File: config.mk
export PLATFORM = ihp-sg13g2
export DESIGN_NAME = maquina_estados_ctrl_flat
export DESIGN_NICKNAME = d
export VERILOG_FILES = /design/src/rtl/maquina_estados_ctrl_pkg.sv /design/src/rtl/maquina_estados_ctrl_if.sv /design/src/rtl/maquina_estados_ctrl_umbral_regs.sv /design/src/rtl/maquina_estados_ctrl.sv /design/src/flat_wrapper.sv
export SDC_FILE = /design/constraint.sdc
export NUM_CORES = 1
export LEC_CHECK = 0
export BUFFER_PORTS_ARGS = -buffer_cell sg13g2_buf_2
export CAP_MARGIN = 20
export CELL_PAD_IN_SITES_DETAIL_PLACEMENT = 1
export CELL_PAD_IN_SITES_GLOBAL_PLACEMENT = 1
export CORE_AREA = 24 24 87 90
export CTS_CLUSTER_SIZE = 5
export DETAILED_ROUTE_END_ITERATION = 16
export DIE_AREA = 0 0 111 114
export PLACE_DENSITY_LB_ADDON = 0.1
export SLEW_MARGIN = 40
export SYNTH_ARGS = -nofsm -noshare
export SYNTH_HDL_FRONTEND = slang
export SYNTH_SLANG_ARGS = --single-unit
File: constraint.sdc
create_clock -name clk -period 1.4 [get_ports clk]
set_clock_uncertainty 0.2 [all_clocks]
set_input_delay 0.28 -clock clk [delete_from_list [all_inputs] [get_ports clk]]
set_output_delay 0.28 -clock clk [all_outputs]
set_load 0.01 [all_outputs]
File: src/rtl/maquina_estados_ctrl_pkg.sv
`default_nettype none
// +--------------------------------------------------------------------+
// | maquina_estados_ctrl_pkg : shared types/constants for control FSM  |
// | Rev 1.0                                                            |
// +--------------------------------------------------------------------+
package maquina_estados_ctrl_pkg;

  localparam int TH_W = 3;
  localparam logic [TH_W-1:0] AF_DEF = 3'd6;
  localparam logic [TH_W-1:0] AE_DEF = 3'd1;

  localparam int NUM_FIFO   = 5;
  localparam int NUM_LANES  = 4;
  localparam int FIFO_IN    = 0;
  localparam int FIFO_LANE0 = 1;

  typedef enum logic [3:0] {
    ST_RESET  = 4'b0001,
    ST_INIT   = 4'b0010,
    ST_IDLE   = 4'b0100,
    ST_ACTIVE = 4'b1000
  } state_e;

  function automatic logic umbral_valid(input logic [TH_W-1:0] af,
                                        input logic [TH_W-1:0] ae);
    return (af != '0) && (ae < af);
  endfunction

endpackage
`default_nettype wire

File: src/rtl/maquina_estados_ctrl_if.sv
`default_nettype none
// +--------------------------------------------------------------------+
// | maquina_estados_ctrl_if : config/flag/status bundle of control FSM |
// | Rev 1.0                                                            |
// +--------------------------------------------------------------------+
interface maquina_estados_ctrl_if;
  import maquina_estados_ctrl_pkg::*;

  logic                init;
  logic [TH_W-1:0]     umbral_af_in;
  logic [TH_W-1:0]     umbral_ae_in;
  logic [NUM_FIFO-1:0] fifo_empty;
  logic [NUM_FIFO-1:0] fifo_error;
  logic [3:0]          state;
  logic [TH_W-1:0]     umbral_af;
  logic [TH_W-1:0]     umbral_ae;
  logic                idle;
  logic                error_out;
  logic                cfg_invalid;

  modport master (
    output init, umbral_af_in, umbral_ae_in, fifo_empty, fifo_error,
    input  state, umbral_af, umbral_ae, idle, error_out, cfg_invalid
  );

  modport slave (
    input  init, umbral_af_in, umbral_ae_in, fifo_empty, fifo_error,
    output state, umbral_af, umbral_ae, idle, error_out, cfg_invalid
  );

endinterface
`default_nettype wire

File: src/rtl/maquina_estados_ctrl_umbral_regs.sv
`default_nettype none
// +--------------------------------------------------------------------+
// | maquina_estados_ctrl_umbral_regs : threshold regs + validity check |
// | Rev 1.0                                                            |
// +--------------------------------------------------------------------+
module maquina_estados_ctrl_umbral_regs
  import maquina_estados_ctrl_pkg::*;
(
  input  wire logic            clk,
  input  wire logic            reset_L,
  input  wire logic            load_i,
  input  wire logic            in_init_d_i,
  input  wire logic [TH_W-1:0] af_in_i,
  input  wire logic [TH_W-1:0] ae_in_i,
  output logic      [TH_W-1:0] umbral_af_o,
  output logic      [TH_W-1:0] umbral_ae_o,
  output logic                 cfg_ok_o,
  output logic                 cfg_invalid_o
);

  logic [TH_W-1:0] af_q;
  logic [TH_W-1:0] ae_q;
  logic            ok_q;
  logic            ok_d;
  logic            inv_q;
  logic            pair_valid;

  // ok tracks the last pair offered, while af/ae only ever hold valid pairs
  always_comb begin
    pair_valid = umbral_valid(af_in_i, ae_in_i);
    ok_d       = load_i ? pair_valid : ok_q;
  end

  always_ff @(posedge clk) begin
    if (!reset_L) begin
      af_q  <= AF_DEF;
      ae_q  <= AE_DEF;
      ok_q  <= 1'b1;
      inv_q <= 1'b0;
    end else begin
      if (load_i && pair_valid) begin
        af_q <= af_in_i;
        ae_q <= ae_in_i;
      end
      ok_q  <= ok_d;
      inv_q <= in_init_d_i && !ok_d;
    end
  end

  assign umbral_af_o   = af_q;
  assign umbral_ae_o   = ae_q;
  assign cfg_ok_o      = ok_q;
  assign cfg_invalid_o = inv_q;

endmodule
`default_nettype wire

File: src/rtl/maquina_estados_ctrl.sv
`default_nettype none
// +--------------------------------------------------------------------+
// | maquina_estados_ctrl : one-hot control FSM for FIFO/arbiter path   |
// | Rev 1.0                                                            |
// +--------------------------------------------------------------------+
module maquina_estados_ctrl
  import maquina_estados_ctrl_pkg::*;
(
  input  wire logic             clk,
  input  wire logic             reset_L,
  maquina_estados_ctrl_if.slave bus
);

  state_e state_q;
  state_e state_d;
  logic   idle_q;
  logic   error_q;
  logic   cfg_ok;
  logic   load;
  logic   any_err;
  logic   any_busy;
  logic   running;

  always_comb begin
    load     = (state_q == ST_INIT) && bus.init;
    any_err  = |bus.fifo_error;
    any_busy = !bus.fifo_empty[FIFO_IN] || !(&bus.fifo_empty[FIFO_LANE0 +: NUM_LANES]);
    running  = (state_q == ST_IDLE) || (state_q == ST_ACTIVE);
  end

  always_comb begin
    state_d = ST_RESET;
    case (state_q)
      ST_RESET:  state_d = ST_INIT;
      ST_INIT:   state_d = (!bus.init && cfg_ok) ? ST_IDLE : ST_INIT;
      ST_IDLE: begin
        if (any_err)       state_d = ST_RESET;
        else if (bus.init) state_d = ST_INIT;
        else if (any_busy) state_d = ST_ACTIVE;
        else               state_d = ST_IDLE;
      end
      ST_ACTIVE: begin
        if (any_err)       state_d = ST_RESET;
        else if (bus.init) state_d = ST_INIT;
        else if (any_busy) state_d = ST_ACTIVE;
        else               state_d = ST_IDLE;
      end
      default:   state_d = ST_RESET;
    endcase
  end

  always_ff @(posedge clk) begin
    if (!reset_L) begin
      state_q <= ST_RESET;
      idle_q  <= 1'b0;
      error_q <= 1'b0;
    end else begin
      state_q <= state_d;
      idle_q  <= (state_d == ST_IDLE);
      if (running && any_err) begin
        error_q <= 1'b1;
      end
    end
  end

  maquina_estados_ctrl_umbral_regs u_umbral_regs (
    .clk           (clk),
    .reset_L       (reset_L),
    .load_i        (load),
    .in_init_d_i   (state_d == ST_INIT),
    .af_in_i       (bus.umbral_af_in),
    .ae_in_i       (bus.umbral_ae_in),
    .umbral_af_o   (bus.umbral_af),
    .umbral_ae_o   (bus.umbral_ae),
    .cfg_ok_o      (cfg_ok),
    .cfg_invalid_o (bus.cfg_invalid)
  );

  assign bus.state     = state_q;
  assign bus.idle      = idle_q;
  assign bus.error_out = error_q;

endmodule
`default_nettype wire

File: src/flat_wrapper.sv
// flat-port wrapper written by rule: the top's interface ports become plain ports
module maquina_estados_ctrl_flat import maquina_estados_ctrl_pkg::*;
  (clk, reset_L, bus_init, bus_umbral_af_in, bus_umbral_ae_in, bus_fifo_empty, bus_fifo_error, bus_state, bus_umbral_af, bus_umbral_ae, bus_idle, bus_error_out, bus_cfg_invalid);
  maquina_estados_ctrl_if bus_i ();
  input  wire logic clk;
  input  wire logic reset_L;
  input wire logic [$bits(bus_i.init)-1:0] bus_init;
  input wire logic [$bits(bus_i.umbral_af_in)-1:0] bus_umbral_af_in;
  input wire logic [$bits(bus_i.umbral_ae_in)-1:0] bus_umbral_ae_in;
  input wire logic [$bits(bus_i.fifo_empty)-1:0] bus_fifo_empty;
  input wire logic [$bits(bus_i.fifo_error)-1:0] bus_fifo_error;
  output wire logic [$bits(bus_i.state)-1:0] bus_state;
  output wire logic [$bits(bus_i.umbral_af)-1:0] bus_umbral_af;
  output wire logic [$bits(bus_i.umbral_ae)-1:0] bus_umbral_ae;
  output wire logic [$bits(bus_i.idle)-1:0] bus_idle;
  output wire logic [$bits(bus_i.error_out)-1:0] bus_error_out;
  output wire logic [$bits(bus_i.cfg_invalid)-1:0] bus_cfg_invalid;
  assign bus_i.init = bus_init;
  assign bus_i.umbral_af_in = bus_umbral_af_in;
  assign bus_i.umbral_ae_in = bus_umbral_ae_in;
  assign bus_i.fifo_empty = bus_fifo_empty;
  assign bus_i.fifo_error = bus_fifo_error;
  assign bus_state = bus_i.state;
  assign bus_umbral_af = bus_i.umbral_af;
  assign bus_umbral_ae = bus_i.umbral_ae;
  assign bus_idle = bus_i.idle;
  assign bus_error_out = bus_i.error_out;
  assign bus_cfg_invalid = bus_i.cfg_invalid;
  maquina_estados_ctrl u_core (.clk(clk), .reset_L(reset_L), .bus(bus_i));
endmodule
## Yosys cells after proc, flatten, opt, wreduce, memory -nomap -nowiden

Cells that the tools add are included.

| word-level totals | value |
|---|---|
| latch bits | 0 |
| register bits after elaboration | 14 |
| logic and storage cells | 36 |
| bits in read-only memories | 0 |
| memories kept | 0 |
| bits in writable memories | 0 |

| operators by class | value |
|---|---|
| order comparisons | 1 |
| bitwise logic cells | 0 |
| reduce and logical (&&, ||, !) cells | 16 |
| shift operators | 0 |
| $mul | 0 |
| $add $sub $neg | 0 |
| equal/unequal tests | 6 |
| multiplexer cells | 6 |
| div/mod/pow operators | 0 |

Operators with widths:

| cell | number |
|---|---|
| $mux 4 | 3 |
| $pmux 4 s3 | 1 |
| $eq 4x2->1 const B | 2 |
| $eq 4x3->1 const B | 2 |
| $logic_and 1x1->1 | 6 |
| $reduce_or 5->1 | 1 |
| $eq 4x1->1 const B | 1 |
| $eq 4x4->1 const B | 1 |
| $logic_not 1->1 | 4 |
| $reduce_and 4->1 | 1 |
| $lt 3x3->1 | 1 |
| $mux 3 | 1 |
| $reduce_bool 3->1 | 1 |
| $logic_or 1x1->1 | 2 |
| $reduce_or 2->1 | 1 |
| $mux 1 | 1 |

## Logic depth before layout (Yosys ltp)

| logic depth | value |
|---|---|
| depth after elaboration | 9 |
| depth in mapped cells | 5 |

## By module

From an unflattened synthesis, not the netlist that was laid out.

| second synthesis, totals | value |
|---|---|
| cells, all modules | 79 |
| area, all modules | 1302.7 µm² |

By module, submodules not included:

| module | area an instance (µm²) | cells an instance | seq. area each (µm²) | times used |
|---|---|---|---|---|
| maquina_estados_ctrl_umbral_regs | 731.2 | 40 | 391.9 | 1 |
| maquina_estados_ctrl | 571.5 | 39 | 244.9 | 1 |

## Least setup slack after synthesis

Ideal clock, no wire load.

| path | value |
|---|---|
| path type | register -> register |
| from | register u_core.state_q[1], in the netlist u_core.bus.state[1] |
| to | register u_core.u_umbral_regs.ae_q[0], in the netlist u_core.u_umbral_regs.umbral_ae_o[0] |
| library setup time | 125 ps |
| clock period less this slack | 1123 ps |
| slack | 277 ps |
| path buffers | 0 |
| stages on the path, launching flop included | 6 |
| arrival time | 799 ps |
| path through | dfrbpq_1 > nor2b_2 > nand4_1 > a21oi_2 > nand2b_1 > nand3_1 |

| between the ends | value |
|---|---|
| word-level cells in the longest chain between the ends | 3 |

RTL lines:

| element | RTL line | source |
|---|---|---|
| start, declared | maquina_estados_ctrl.sv:14 | `state_e state_q;` |
| start signal, assigned | maquina_estados_ctrl.sv:58 | `state_q <= state_d;` |
| $eq 4x2->1 | maquina_estados_ctrl.sv:25 | `load = (state_q == ST_INIT) && bus.init;` |
| $logic_and 1x1->1 | maquina_estados_ctrl.sv:25 |  |
| $logic_and 1x1->1 | maquina_estados_ctrl_umbral_regs.sv:41 | `if (load_i && pair_valid) begin` |
| end signal, assigned | maquina_estados_ctrl_umbral_regs.sv:43 | `ae_q <= ae_in_i;` |
| end, declared | maquina_estados_ctrl_umbral_regs.sv:22 | `logic [TH_W-1:0] ae_q;` |

No other way between the ends.
A chain may end at the register's enable or synchronous reset.

## Worst setup path in the final report

| path | value |
|---|---|
| from | register u_core.state_q[1], in the netlist u_core.bus.state[1] |
| to | register u_core.u_umbral_regs.af_q[0], in the netlist u_core.u_umbral_regs.umbral_af_o[0] |

| between the ends | value |
|---|---|
| word-level cells in the longest chain between the ends | 3 |

RTL lines:

| element | RTL line | source |
|---|---|---|
| $eq 4x2->1 | maquina_estados_ctrl.sv:25 |  |
| $logic_and 1x1->1 | maquina_estados_ctrl.sv:25 |  |
| $logic_and 1x1->1 | maquina_estados_ctrl_umbral_regs.sv:41 |  |
| end signal, assigned | maquina_estados_ctrl_umbral_regs.sv:42 | `af_q <= af_in_i;` |
| end, declared | maquina_estados_ctrl_umbral_regs.sv:21 | `logic [TH_W-1:0] af_q;` |

No other way between the ends.

==> results.md <==
Status:
- The run finished with clean final reports.

Timing:
- At the pin with the least slew margin, the transition time is 0.168 ns.
- Headroom to the max-slew limit came out at 0.933.
- The routed design could run at a clock period as short as 1.28 ns.
- Dividing the final minimum period by the clock period gives 0.915.
- The minimum hold slack is 0.0698 ns.
- The worst path meets setup with 0.119 ns of slack.
- Setup repair after global routing left no endpoint under its margin.
- The final count of hold timing violations came to 0.
- The number of max-fanout violations in the final report came to 0.
- The final max-slew violation count is 0.
- Static timing analysis puts the maximum clock frequency at 0.781 GHz.
- Setup violations remaining at the end of the flow were counted as 0.
- In the final timing run, aggregate negative setup slack is 0 ns.

Power and ir drop:
- The internal power consumption is 582 uW.
- Of the total power, the share spent switching nets is 0.180.
- For this design the total switching power over the nets is 128 uW.
- The leakage power total is 129 nW.
- The worst voltage drop across the vdd grid is slightly above 3 mV.
- The sequential share of power is 0.710.
- The share of total power dissipated in combinational logic is 0.110.
- The power per standard cell area is 446 nW/um^2.
- The fraction of power consumed by the clock network is 0.180.

Logic synthesis:
- In the post-synthesis netlist, the cell with the most instances is dfrbpq_1.
- The synthesized design contains 13 register bits.
- The share of Yosys cell area claimed by the top area cell type is 0.535.
- The share of the Yosys chip area taken by registers is 0.535.
- The cell area that synthesis handed to floorplanning was 1190 um^2.
- The commonest register cell after synthesis is dfrbpq_1.
- For this run, the number of Yosys warnings is 1.
- The average cell area after synthesis is around 16 um^2.
- Summed over all instances, the cell type with the most area after synthesis is dfrbpq_1.
- The commonest cells after synthesis are 13 x dfrbpq_1, 9 x nand2b_1, 8 x a21oi_1.
- Synthesis produced a netlist whose cell count is 74.
- The unique cell type count in the Yosys netlist is 22.
- Yosys attributes the largest share of cell area to dfrbpq_1 54%, nand2b_1 6.9%, a21oi_1 6.1%.

GRT:
- The overall track demand over capacity in global routing is 0.0329.
- The global-route wire length before repair is between 4000 and 5000 um.
- The number of antenna violations at the first check in global routing is 0.
- The pin count of the biggest net entering global routing is 9.
- The number of global-route vias before repair came to about 680.
- Summed over all layers, the global routing overflow is 0.

Worst setup path:
- Measured in cells, the most critical reg-to-reg path has a length of 6.
- At the worst endpoint, the required time is between 1 and 1.5 ns.
- The capture instance of the worst register-to-register path is u_core.u_umbral_regs.umbral_af_o[0]$_SDFFE_PN0P_.
- The worst setup path is launched from a register.
- STA classifies the critical path endpoint as a register.
- The type of the worst setup path is reg2reg.
- Along the worst path, the maximum fanout reaches 8.
- In this run the critical register-to-register path is launched from u_core.bus.state[1]$_SDFF_PN0_.
- The reg2reg setup slack is about 0.12 ns.
- The signal arrival time at the worst endpoint is 1.14 ns.
- Tracing the worst setup path back leads to its startpoint at u_core.bus.state[1]$_SDFF_PN0_.
- In this run the worst setup path terminates at u_core.u_umbral_regs.umbral_af_o[0]$_SDFFE_PN0P_.

Die:
- The number of tap instances is 0.
- During I/O placement, the number of pins put on the boundary was 32.
- From left edge to right edge, the die measures about 110 um.
- The floorplan step defined a die boundary enclosing 12700 um^2.
- The die height is approximately 110 um.
- After floorplanning, the core was sized to cover roughly 3800 um^2.
- The effective utilization at floorplan is 0.313.
- In this run the core area contains 16 standard-cell rows.

Clock network:
- TritonCTS built the clock tree.
- The number of buffers created by CTS is 3.
- In this run the number of H-tree levels came out at 1.
- The number of gates given a new drive strength after cts is 0.
- The number of buffers on the longest clock path is 2.
- In this run the clock root is driven by a buf_2.
- At the later pin of the worst-skew pair, clock insertion delay measures 0.18 ns.
- The clock net sink count is 13.
- The number of buffers added to fix hold violations after cts is 0.
- The clock-pin transition on the worst setup and hold timing paths is 0.08 ns.
- Buffers added to address setup during post-CTS repair amount to 0.

Hold path:
- The worst hold path stage count is 3.
- The path class of the tightest hold or removal check is in2reg.

Drt:
- For this run, design rule violations remaining after detail routing come to 0.
- The total vias in the final route is 607.
- The starting DRC count in detailed routing is 20.
- The number of vias per cell after detailed routing is 5.02.
- The routed design has 2770 um of wire.
- The first detailed-routing pass took 3 iterations.
- The average routed wire per standard cell is between 20 and 25 um.
- The number of nets with antenna violations after routing is 0.

Layout:
- The number of nets at the end of the flow is 141.
- The relative area change from synthesis to final layout is 33.7%.
- The count of fill cells added during filler insertion is about 300.
- 0 antenna diodes ended up in the layout.
- Of the cells placed in the final design, the portion with a size suffix greater than 1 is 0.322.

Job:
- The number of max-cap violations is 0.

Placed design:
- The placed wire-length estimate after detailed placement is 2390 um.
- The post-placement worst setup slack is 0.0845 ns.
- The placer's final routability congestion estimate is 0.530.
- The count of buffers added on input and output ports is 31.
-- layout make-up --
cell class | count | area, um^2 | area share
tie cells | 13 | 94.3 | 0.0593
repair buffers | 32 | 288 | 0.181
clock buffers | 3 | 27.2 | 0.0171
inverters | 6 | 32.7 | 0.0205
clock inverters | 1 | 5.44 | 0.00342
flip-flops and latches | 13 | 637 | 0.400
multi-input cells | 53 | 506 | 0.318
-- layer usage --
layer / GRT usage / wire length, um
Metal4: 0 / 55
Metal5: 0 / 0
Metal2: 0.0856 / 1450
Metal3: 0.0509 / 1270
-- cells in the final DEF (no fill, tap or decap) --
cell type	n
buf_2	34
dfrbpq_1	13
tiehi	13
nand2b_1	9
a21oi_1	8
inv_1	7
nand2_1	7
nor2b_1	5
nand3_1	4
nor2_1	4
o21ai_1	2
nand4_1	2
a21oi_2	2
nor3_1	2
nor2_2	1
nor2b_2	1
nor4_1	1
xnor2_1	1
a21o_1	1
nand3b_1	1
a221oi_1	1
nand2b_2	1
buf_1	1
-- kinds of logic (layout without fill, tap and decap cells) --
kind of cell    count (synthesis)  count (layout)  synth area share
simple gates                   38              38             0.290
compound gates                 14              14             0.123
flops                          13              13             0.535
buf+inv                         7              42            0.0335
other cells                     1              13           0.00610
xor+xnor                        1               1            0.0122
-- sequential cells by signal, summed over array words and instances (netlist names) --
register / flops
u_core.u_umbral_regs.umbral_af_o: 3
u_core.u_umbral_regs.cfg_ok_o: 1
u_core.u_umbral_regs.cfg_invalid_o: 1
u_core.bus.state: 4
u_core.u_umbral_regs.umbral_ae_o: 3
u_core.bus.error_out: 1
-- power groups by stage --
stage,logic (mW),registers [mW],clock network [mW]
finish,0.0781,0.504,0.128
global route,0.0889,0.503,0.150
CTS,0.0800,0.503,0.136
detailed placement,0.0798,0.515,0
global placement,0.0779,0.515,0
floorplan,0.0392,0.516,0
-- worst min path at each step --
stage                                                             to  slack, ns                         startpoint
floorplan                          u_core.bus.error_out$_SDFFE_PN0P_       0.09  u_core.bus.error_out$_SDFFE_PN0P_
global placement                   u_core.bus.error_out$_SDFFE_PN0P_       0.08  u_core.bus.error_out$_SDFFE_PN0P_
finish              u_core.u_umbral_regs.umbral_af_o[0]$_SDFFE_PN0P_       0.07                bus_umbral_af_in[0]
CTS                 u_core.u_umbral_regs.umbral_af_o[0]$_SDFFE_PN0P_       0.06                bus_umbral_af_in[0]
detailed placement                 u_core.bus.error_out$_SDFFE_PN0P_       0.09  u_core.bus.error_out$_SDFFE_PN0P_
global route        u_core.u_umbral_regs.umbral_af_o[0]$_SDFFE_PN0P_       0.06                bus_umbral_af_in[0]
-- worst max-delay path, stage by stage, from the launching register on --
cell	delay (ns)
dfrbpq_1	0.24
nor2b_2	0.17
nand4_1	0.16
a21oi_2	0.17
buf_1	0.12
nand2_1	0.06
a21oi_1	0.06
-- metrics by stage --
step                 util  area [um^2]  instances  total power [mW]
floorplan               -         1280         86             0.556
global placement    0.410         1560        117             0.593
detailed placement  0.410         1560        117             0.595
CTS                 0.418         1590        121             0.719
global route        0.418         1590        121             0.742
finish              0.418         1590        121             0.710
(Power assumes the default switching activity.)
